--- config.mk ---
export PLATFORM = ihp-sg13g2
export DESIGN_NAME = mem_access_ctrl
export DESIGN_NICKNAME = d
export VERILOG_FILES = /design/src/rtl/mem_access_ctrl.sv
export SDC_FILE = /design/constraint.sdc
export NUM_CORES = 1
export LEC_CHECK = 0
export BUFFER_PORTS_ARGS = -buffer_cell sg13g2_buf_2
export CAP_MARGIN = 30
export CORE_MARGIN = 20
export CORE_UTILIZATION = 53
export CTS_CLUSTER_SIZE = 7
export DETAILED_ROUTE_END_ITERATION = 10
export PLACE_DENSITY = 0.86
export SLEW_MARGIN = 20
export SYNTH_ARGS = -nofsm -noshare
export SYNTH_HDL_FRONTEND = slang
export SYNTH_SLANG_ARGS = --single-unit
--- constraint.sdc ---
create_clock -name clk -period 1.1 [get_ports clk]
set_input_delay 0.22 -clock clk [delete_from_list [all_inputs] [get_ports clk]]
set_output_delay 0.22 -clock clk [all_outputs]
set_load 0.01 [all_outputs]
--- src/rtl/mem_access_ctrl.sv ---
// mem_access_ctrl: single-outstanding load/store initiator for a data RAM with big-endian byte lanes
//   clk, rst (sync, active-low)
//   req_*_i / req_ready_o   : request handshake, store data right-aligned
//   resp_*_o / resp_ready_i : response handshake, extended load data or error
//   ram_*_o / ram_data_i    : RAM port, enabled only during the single ACCESS cycle
module mem_access_ctrl #(
  parameter int ADDR_W = 32,
  parameter int DATA_W = 32
) (
  input  logic              clk,
  input  logic              rst,
  input  logic              req_valid_i,
  output logic              req_ready_o,
  input  logic              req_we_i,
  input  logic [1:0]        req_size_i,
  input  logic              req_signed_i,
  input  logic [ADDR_W-1:0] req_addr_i,
  input  logic [DATA_W-1:0] req_wdata_i,
  output logic              resp_valid_o,
  input  logic              resp_ready_i,
  output logic [DATA_W-1:0] resp_rdata_o,
  output logic              resp_err_o,
  output logic              ram_ce_o,
  output logic              ram_we_o,
  output logic [ADDR_W-1:0] ram_addr_o,
  output logic [3:0]        ram_sel_o,
  output logic [DATA_W-1:0] ram_data_o,
  input  logic [DATA_W-1:0] ram_data_i
);
  typedef enum logic [1:0] {IDLE, ACCESS, RESP} state_t;
  state_t state_q, state_d;
  logic live_q;
  logic we_q, we_d, signed_q, signed_d, err_q, err_d;
  logic [1:0] size_q, size_d;
  logic [ADDR_W-1:0] addr_q, addr_d;
  logic [3:0] sel_q, sel_d;
  logic [DATA_W-1:0] wdata_q, wdata_d, rdata_q, rdata_d;
  logic req_err;
  logic [3:0] req_sel;
  logic [DATA_W-1:0] req_rep, load_ext;
  logic [4:0] shamt;
  logic [15:0] lane;
  logic acc;
  always_comb begin
    req_err = (req_size_i == 2'b11) || (req_size_i == 2'b01 && req_addr_i[0]) ||
              (req_size_i == 2'b10 && |req_addr_i[1:0]);
    req_sel = req_size_i == 2'b00 ? 4'b1000 >> req_addr_i[1:0] :
              req_size_i == 2'b01 ? (req_addr_i[1] ? 4'b0011 : 4'b1100) : 4'b1111;
    req_rep = req_size_i == 2'b00 ? {4{req_wdata_i[7:0]}} :
              req_size_i == 2'b01 ? {2{req_wdata_i[15:0]}} : req_wdata_i;
    // lane 3 holds the lowest byte address, so the shift right-aligns the addressed lane(s)
    shamt = size_q == 2'b00 ? {~addr_q[1:0], 3'b000} : {~addr_q[1], 4'b0000};
    lane = 16'(ram_data_i >> shamt);
    load_ext = size_q == 2'b00 ? {{24{signed_q & lane[7]}}, lane[7:0]} :
               size_q == 2'b01 ? {{16{signed_q & lane[15]}}, lane} : ram_data_i;
  end
  always_comb begin
    state_d = state_q;
    we_d = we_q;
    size_d = size_q;
    signed_d = signed_q;
    addr_d = addr_q;
    sel_d = sel_q;
    wdata_d = wdata_q;
    rdata_d = rdata_q;
    err_d = err_q;
    unique case (state_q)
      IDLE:
        if (req_valid_i && live_q) begin
          we_d = req_we_i;
          size_d = req_size_i;
          signed_d = req_signed_i;
          addr_d = req_addr_i;
          sel_d = req_sel;
          wdata_d = req_rep;
          rdata_d = '0;
          err_d = req_err;
          state_d = req_err ? RESP : ACCESS;
        end
      ACCESS: begin
        rdata_d = we_q ? '0 : load_ext;
        state_d = RESP;
      end
      RESP: state_d = resp_ready_i ? IDLE : RESP;
      default: state_d = IDLE;
    endcase
  end
  always_ff @(posedge clk) begin
    if (!rst) begin
      state_q <= IDLE;
      live_q <= 1'b0;
      we_q <= 1'b0;
      size_q <= '0;
      signed_q <= 1'b0;
      addr_q <= '0;
      sel_q <= '0;
      wdata_q <= '0;
      rdata_q <= '0;
      err_q <= 1'b0;
    end else begin
      state_q <= state_d;
      live_q <= 1'b1;
      we_q <= we_d;
      size_q <= size_d;
      signed_q <= signed_d;
      addr_q <= addr_d;
      sel_q <= sel_d;
      wdata_q <= wdata_d;
      rdata_q <= rdata_d;
      err_q <= err_d;
    end
  end
  assign acc = state_q == ACCESS;
  // live_q keeps ready low through the reset cycles even though the state is already IDLE
  assign req_ready_o = live_q && state_q == IDLE;
  assign resp_valid_o = state_q == RESP;
  assign resp_rdata_o = resp_valid_o ? rdata_q : '0;
  assign resp_err_o = resp_valid_o & err_q;
  assign ram_ce_o = acc;
  assign ram_we_o = acc & we_q;
  assign ram_sel_o = acc ? sel_q : '0;
  assign ram_addr_o = acc ? {addr_q[ADDR_W-1:2], 2'b00} : '0;
  assign ram_data_o = acc ? wdata_q : '0;
endmodule

==> results.cfg, run 1 <==
[cells_and_area]
drive_above_1_share_pct = 27.76
final_area_um2 = 15680
diodes = 0
layout_commonest_cell = buf_2
final_cell_mix = 234 x buf_2, 118 x and2_1, 108 x tiehi, 104 x dfrbpq_1, 93 x nand2_1
fin_util_pct = 74.30
layout.nets = 1208
fill_cells = 994
ff_latch_area_um2 = 5298
area_delta_synth_final_pct = 36.58
multi_input_area_um2 = 5300

[sta]
fmax_mhz = 792.8
worst-slew-pin-transition_ps = 188.4
period_share_pct = 114.7
fin_skew_ps = 4.218
fin_crit_ps = 1261
finalSetupViolCount = 102
slew-limit-headroom_pct = 92.48
rsz0062_at_grt = yes
fin_setup_tns_ps = -11950
drv_fanout = 1
timing.final.ws_setup_ps = -161.3
hold_viol_final = 0
finalMaxSlewViolations = 0
hold_ws_ps = 93.44

[clocking]
insertion_delay_ps = 290
cts_tree = built
cts_root_buf = buf_8
hold_buffers = 0
numCtsBuffers = 17
clock_sinks = 108
clk_pin_slew_ps = 30
clockBufferDepth = 2
cts_max_level = 4

[critical_path]
start_kind = flip-flop
cp-end-kind = output port
slowest_stage = dfrbpq_2
crit_arrival_ps = 1040
r2r_slack_ps = 0
path_buf_inv = 4
path_delay_family = buffers and inverters
crit_chain = nand2b_2 > inv_4 > buf_16 > buf_8 > and2_1 > buf_2
crit_path_max_fanout = 8
cp.required_ps = 880
path_class = reg2out
reg2reg_depth = 7
crit_path_end = ram_addr_o[19]
timing.rr.end = addr_q[26]
r2r-start = state_q[1]
cp.depth = 6
slowest_delay_ps = 190
crit_start = state_q[1]

[place]
gp_congestion = 0.6148
dpl.hpwl_um = 22620
dpl_cell_area_um2 = 14440
port_buffers = 206

[synth]
ys_seq_elements = 108
synthCells = 720
syn_area_um2 = 11480
synth_top_cells_by_area = dfrbpq_1 46%, and2_1 9.4%, a21oi_1 6.9%
synth_cell_type_count = 35
yosys.area.top_type = dfrbpq_1
ys_seq_area_share_pct = 46.10
yosys_warnings = 1
syn_avg_cell_area_um2 = 15.94
yosysTopAreaCellShare_pct = 46.10

[run]
maxCapViolations = 0

[floorplanning]
io_pins = 209
die_w_um = 187.2
core_region_area_um2 = 21100
dieArea_um2 = 35030
start_util_pct = 54.40
rows = 38
tap_cells = 0
die_h_um = 187.2

[routing]
wl_metal3_um = 11660
drt_iter0_drc = 431
wl_metal4_um = 1013
dr.max_layer_used = Metal5
drtAntennaViolNets = 0
drc_errors = 0
viasPerCell = 5.479
vias = 6060
wl_metal2_um = 15190
drt_wl_total_um = 27920
wire_per_inst_um = 25.24
dr.pass1.iters = 5

[outcome]
failed_checks = fanout limit, setup timing
status = finished with violations

[power]
leakagePower_nw = 452.0
vdd_drop_max_v = 0.01535
pwr-share-seq_pct = 56.0
internal_power_mw = 8.234
power_density_nw_per_um2 = 635.3
pwr-share-comb_pct = 10.4
p_sw_share_pct = 17.32
power.total_mw = 9.959
p_clk_share_pct = 33.6
power_switching_mw = 1.725

[min_path]
hp-start = req_addr_i[14]
min_path_type = in2reg

[global_routing]
track_usage_pct = 10.52
grt_pass1_vias = 6190
grt_max_degree = 17
grt_first_pass_wirelength_um = 42090
grt_overflow = 0
antenna_found_initial = 0
==> cell usage after synthesis <==
cell type  count
and2_1       119
dfrbpq_1     108
nand2_1       93
a21oi_1       87
nand2b_1      65
mux2_1        31
buf_1         28
a22oi_1       26
a221oi_1      25
o21ai_1       25
buf_2         21
buf_8         15
nor2_1        14
nor2b_1        9
nor3_1         9
nand3_1        8
or3_1          7
a21o_1         4
inv_1          3
mux2_2         3
and3_1         2
buf_16         2
inv_2          2
nand2_2        2
or2_1          2
buf_4          1
mux4_1         1
nand2b_2       1
nor2_2         1
nor2b_2        1
nor3_2         1
nor4_1         1
or4_1          1
tiehi          1
tielo          1
==> routing by layer <==
metal | up-vias | track usage, %
Metal5 | - | 0
Metal4 | 6 | 0.2982
Metal3 | 170 | 15.81
Metal2 | 2699 | 27.27
Metal1 | 3185 | -
==> power groups by stage <==
| stage | logic (mW) | registers [mW] | clock network (mW) |
|---|---|---|---|
| 2_1_floorplan | 0.636 | 5.59 | 0 |
| 3_3_place_gp | 0.939 | 5.62 | 0 |
| 3_5_place_dp | 0.959 | 5.62 | 0 |
| 4_1_cts | 1.01 | 5.57 | 3.41 |
| 5_1_grt | 1.13 | 5.58 | 3.53 |
| 6_report | 1.04 | 5.58 | 3.34 |
==> how the worst min path moves through the flow <==
| stage | slack, ps | cells after the start | endpoint |
|---|---|---|---|
| floorplan | 250 | 0 | live_q |
| global route | 80 | 3 | addr_q[30] |
| finish | 90 | 3 | addr_q[14] |
| detailed placement | 280 | 2 | rdata_q[5] |
| CTS | 70 | 3 | addr_q[14] |
| global placement | 270 | 2 | rdata_q[5] |
==> sequential cells by signal, summed over array words and instances (netlist names) <==
register	cells
addr_q	32
rdata_q	32
wdata_q	32
sel_q	4
size_q	2
state_q	2
err_q	1
live_q	1
signed_q	1
we_q	1
==> cell families after synthesis <==
group	share of synthesized area [%]
multiplexers	5.755
AO/OA/AOI/OAI	14.92
flip-flops	46.10
other	0.1265
AND/OR/NAND/NOR	25.41
buffers and inverters	7.699
==> per-stage QoR <==
stage	std cells	setup WS, ps
final	1106	-161.3
after global routing	1106	-221.9
after CTS	1105	-164.5
after detailed placement	1080	-5.522
after global placement	1080	33.78
after floorplan	828	127.4
==> repair_timing <==
action,4_1_cts,5_1_grt
pin swaps,3,4
gates resized for setup,35,21
endpoints found under the hold margin,0,0
setup endpoints to repair,113,151
setup buffers,4,2
gates cloned,0,0
==> cell type report <==
| type | instances | area share (%) |
|---|---|---|
| multi-input combinational | 538 | 33.81 |
| sequential | 108 | 33.80 |
| timing repair buffer | 324 | 22.16 |
| tie | 110 | 5.093 |
| clock buffer | 17 | 4.780 |
| inverter | 5 | 0.2199 |
| clock inverter | 4 | 0.1389 |
==> worst register-to-register path, delay by kind of cell, from the launching register on <==
| kind | cells | stage delay [ps] |
|---|---|---|
| buf+inv | 3 | 290 |
| simple gates | 3 | 390 |
| compound gates | 1 | 100 |
| flops | 1 | 190 |
Power figures use the tool's default switching activity.
==> run 2, diff against run 1 <==
Settings changed: ABC_AREA from default to 1, PLACE_DENSITY 0.86 to 0.87.
==> results.cfg, run 2 <==
[power]
pwr-share-comb_pct = 15.6
power_switching_mw = 2.166
vdd_drop_max_v = 0.01581
leakagePower_nw = 343.7
p_clk_share_pct = 31.9
internal_power_mw = 8.572
pwr-share-seq_pct = 52.5
p_sw_share_pct = 20.17
power_density_nw_per_um2 = 599.3

[cells_and_area]
diodes = 0
final_cell_mix = 221 x buf_2, 108 x tiehi, 106 x dfrbpq_1, 94 x inv_1, 85 x a21oi_1
layout_commonest_cell = buf_2
reg.largest.list = addr_q x32, rdata_q x32, wdata_q x32
area_delta_synth_final_pct = 64.17
final_cells = 1207
layout.nets = 1309
drive_above_1_share_pct = 44.32

[global_routing]
grt_pass1_vias = 6349
gr-max-usage-layer = Metal2
gr-usage-metal3_pct = 16.26
grt_max_degree = 17
use_metal2_pct = 32.10
grtUsagemetal4_pct = 0.4423
grt_overflow = 0
antenna_found_initial = 0
track_usage_pct = 11.71
grt_first_pass_wirelength_um = 44340

[clocking]
clk_pin_slew_ps = 30
cts_root_buf = buf_8
numCtsBuffers = 17
cts_tree = built
insertion_delay_ps = 310
clockBufferDepth = 2
cts_max_level = 4
clock_sinks = 108

[sta]
finalMaxSlewViolations = 0
fmax_mhz = 725.9
fin_skew_ps = 18.10
timing.final.ws_setup_ps = -277.5
slew-limit-headroom_pct = 89.83
hold_viol_final = 0
worst-slew-pin-transition_ps = 255.1
rsz0062_at_grt = yes
drv_fanout = 1
fin_crit_ps = 1378
finalSetupViolCount = 198
hold_ws_ps = 116.5
period_share_pct = 125.2

[synth]
ys_seq_elements = 108
yosys.area.top_type = dfrbpq_1
synth_top_cells_by_area = dfrbpq_1 48%, a21oi_1 9.5%, nand2_1 8.2%
yosysTopAreaCellShare_pct = 48.48
ys_seq_area_share_pct = 48.48
synthTopCellsByCount = 124 x nand2_1, 114 x a21oi_1, 108 x dfrbpq_1, 94 x inv_1, 73 x o21ai_1
synthCells = 775
syn_avg_cell_area_um2 = 14.08
synth_cell_type_count = 25
syn_area_um2 = 10910
post-synth-top-count-cell = nand2_1
yosys_warnings = 1
synth_top_flop_cell = dfrbpq_1

[place]
dpl.hpwl_um = 22650
dpl.cell_count = 1135
gp_congestion = 0.6052
port_buffers = 206

[critical_path]
start_kind = flip-flop
cp.required_ps = 880
crit_path_max_fanout = 6
path_class = reg2out
cp-end-kind = output port
crit_arrival_ps = 1160

[floorplanning]
io_pins = 209
core_region_area_um2 = 20010
dieArea_um2 = 33670
tap_cells = 0
die_w_um = 183.5
die_h_um = 183.5
start_util_pct = 54.55
rows = 37

[routing]
wl_metal3_um = 14500
viasPerCell = 6.428
wl_metal2_um = 20530
dr.pass1.iters = 5
wire_per_inst_um = 33.48
drt_iter0_drc = 822
wl_metal4_um = 5298
drtAntennaViolNets = 0
drc_errors = 0
vias = 7759
drt_wl_total_um = 40420

[outcome]
status = finished with violations
failed_checks = fanout limit, setup timing

[run]
maxCapViolations = 0

[min_path]
min_path_type = in2reg
==> run 2: cell types whose count changed in the layout (fill, tap and decap cells not counted), moves of 15 or more <==
cell / previous run / this run
mux2_1: 31 / 2
nand2_2: 2 / 57
o21ai_1: 25 / 73
nor2_2: 2 / 57
inv_1: 7 / 94
nand2_1: 93 / 78
a21oi_2: 0 / 48
and2_1: 118 / 1
buf_8: 22 / 39
nand2b_1: 64 / 10
buf_16: 24 / 58
nor2b_2: 1 / 42
==> run 2: worst max-delay path, cell delays in order, from the launching register on <==
cell and delay [ps]:
dfrbpq_2 200, inv_4 40, buf_8 70, nor2_2 70, inv_2 70, buf_16 100
buf_16 80, nor2b_1 100, buf_2 120
==> run 2: layout make-up <==
type	count	area, um^2
timing repair buffer	362	5293
tie	110	798.3
clock buffer	17	749.3
multi-input combinational	511	5224
fill	514	2088
sequential	108	5294
inverter	95	537.1
clock inverter	4	21.77
==> run 2: cells by family after synthesis <==
logic type | count (synthesis) | share of synthesized area, %
AOI/OAI and AO/OA | 232 | 21.09
buffers and inverters | 154 | 9.626
DFF | 108 | 48.48
muxes | 2 | 0.3325
other | 2 | 0.1330
and+or+nand+nor | 277 | 20.33
==> run 2: path summary, 6_finish.rpt <==
kind | startpoint | end | slack (ps) | cells past startpoint
max | state_q[1] | resp_rdata_o[2] | -280 | 8
min | req_addr_i[9] | addr_q[9] | 120 | 3
max reg2reg | state_q[1] | rdata_q[0] | -260 | 11
min reg2reg | addr_q[2] | addr_q[2] | 310 | 2
==> run 2: power by group through the flow <==
| stage | sequential (mW) | combinational [mW] | clock, mW |
|---|---|---|---|
| 3_3_place_gp | 5.66 | 0.922 | 0 |
| 2_1_floorplan | 5.64 | 0.570 | 0 |
| 4_1_cts | 5.62 | 1.11 | 3.32 |
| 3_5_place_dp | 5.66 | 0.950 | 0 |
| 5_1_grt | 5.64 | 1.76 | 3.57 |
| 6_report | 5.64 | 1.68 | 3.43 |
==> run 2: per-stage QoR <==
| step | total power, mW | instance area (um^2) | utilization [%] | worst slack, ps | setup TNS (ps) |
|---|---|---|---|---|---|
| 2_1_floorplan | 6.215 | 11700 | - | 32.38 | 0 |
| 3_3_place_gp | 6.579 | 14040 | 70.19 | -2.322 | -2.322 |
| 3_5_place_dp | 6.613 | 14040 | 70.19 | -57.24 | -462.2 |
| 4_1_cts | 10.05 | 15890 | 79.45 | -177.2 | -11980 |
| 5_1_grt | 10.98 | 17920 | 89.56 | -354.4 | -36720 |
| 6_report | 10.74 | 17920 | 89.56 | -277.5 | -25930 |
==> run 2: routing by layer <==
metal   share of wire [%]  vias to the layer above
Metal1                  -                     3358
Metal2                 51                     3706
Metal3                 36                      679
Metal4                 13                       16
Metal5               0.22                        -
==> run 2: timing repair <==
action / in CTS / in global routing
hold buffers: 0 / 0
pin swaps: 3 / 65
setup endpoints to repair: 124 / 196
setup buffers: 21 / 36
gates cloned: 0 / 0
gates resized for setup: 134 / 239
==> run 3, diff against run 2 <==
Settings changed: MAX_ROUTING_LAYER from default to Metal4.
==> results.cfg, run 3 (synthesis gave the netlist of run 2 again) <==
[power]
vdd_drop_max_v = 0.01512
power.total_mw = 10.75
power_density_nw_per_um2 = 597.5
leakagePower_nw = 347.0

[clocking]
clk_pin_slew_ps = 30
insertion_delay_ps = 300
clock_sinks = 108
numCtsBuffers = 17
cts_tree = built
cts_max_level = 4
cts_root_buf = buf_8
clockBufferDepth = 2

[floorplanning]
tap_cells = 0
io_pins = 209
rows = 37
start_util_pct = 54.55
die_h_um = 183.5
dieArea_um2 = 33670
core_region_area_um2 = 20010
die_w_um = 183.5

[sta]
finalMaxSlewViolations = 0
slew-limit-headroom_pct = 86.87
finalSetupViolCount = 209
worst-slew-pin-transition_ps = 329.3
hold_viol_final = 0
fin_crit_ps = 1346
fin_skew_ps = 9.656
drv_fanout = 1
rsz0062_at_grt = yes
timing.final.ws_setup_ps = -245.6
hold_ws_ps = 122.3
fmax_mhz = 743.2
period_share_pct = 122.3

[global_routing]
grt_overflow = 0
grt_first_pass_wirelength_um = 44490
antenna_found_initial = 0
grt_max_degree = 17
track_usage_pct = 16.27
grt_pass1_vias = 6382

[place]
dpl_cell_area_um2 = 14040
dpl.hpwl_um = 22650
pre_cts_slack_ps = -57.24
port_buffers = 206
gp_congestion = 0.7604

[routing]
wire_per_inst_um = 33.13
vias = 7597
dr.pass1.iters = 5
drt_wl_total_um = 40090
viasPerCell = 6.279
drtAntennaViolNets = 0
drt_iter0_drc = 805
drc_errors = 0

[cells_and_area]
area_delta_synth_final_pct = 64.92
drive_above_1_share_pct = 44.79
diodes = 0
final_area_um2 = 18000
ff_latch_area_um2 = 5296
layout_commonest_cell = buf_2
reg.largest.list = addr_q x32, rdata_q x32, wdata_q x32
fill_cells = 487
final_cell_mix = 223 x buf_2, 108 x tiehi, 105 x dfrbpq_1, 94 x inv_1, 85 x a21oi_1
multi_input_area_um2 = 5245
layout.nets = 1312

[critical_path]
path_class = reg2reg
cp-end-kind = flip-flop
cp.required_ps = 1230
crit_arrival_ps = 1480
start_kind = flip-flop
crit_path_max_fanout = 8

[outcome]
failed_checks = fanout limit, setup timing
status = finished with violations

[min_path]
min_path_type = in2reg

[run]
maxCapViolations = 0
==> run 3: cell count changes in the layout (fill, tap and decap cells not counted), moves of 2 or more <==
cell,change
nand2_2,+6
nand2_1,-6
buf_1,+3
buf_16,+3
buf_8,-5
buf_2,+2
==> run 3: what timing repair did <==
action / in CTS / in global routing
hold buffers: 0 / 0
setup endpoints to repair: 124 / 200
pin swaps: 3 / 63
resized for setup: 134 / 246
setup buffers: 21 / 39
==> run 3: through the flow <==
step,TNS (ps),utilization [%],instances
finish,-28920,89.97,1210
CTS,-11980,79.45,1176
global placement,-2.322,70.19,1135
global route,-37000,89.97,1210
detailed placement,-462.2,70.19,1135
floorplan,0,-,883
==> run 3: worst max-delay path, stage by stage (launching register included) <==
cell	delay, ps
dfrbpq_2	190
buf_1	70
buf_2	80
nor2_2	80
buf_2	110
nand2_2	140
buf_8	150
buf_8	90
buf_16	70
a221oi_1	200
==> run 3: report_power, final <==
group	internal (mW)	switching, mW
sequential	5.57	0.0715
clock	2.19	1.23
combinational	0.823	0.869
==> run 3: worst paths after layout <==
path / startpoint / to / slack, ps / cells past startpoint
setup / recovery: state_q[1] / wdata_q[27] / -250 / 9
hold / removal: req_addr_i[10] / addr_q[10] / 120 / 3
setup reg to reg: state_q[1] / wdata_q[27] / -250 / 9
hold reg to reg: rdata_q[14] / rdata_q[14] / 300 / 2
==> run 3: area by class of cell <==
type                    instances  area share, %
clock buffers                  17          4.163
clock inverters                 4         0.1210
inverters                      95          2.984
multi-input cells             511          29.14
flip-flops and latches        108          29.43
tie cells                     110          4.435
repair buffers                365          29.73
==> run 3: routing by layer <==
metal	vias to the layer above	global-route usage (%)	wire, um
Metal5	-	-	0
Metal4	0	0.4557	4851
Metal3	661	16.29	14530
Metal2	3584	32.06	20710
Metal1	3352	-	-
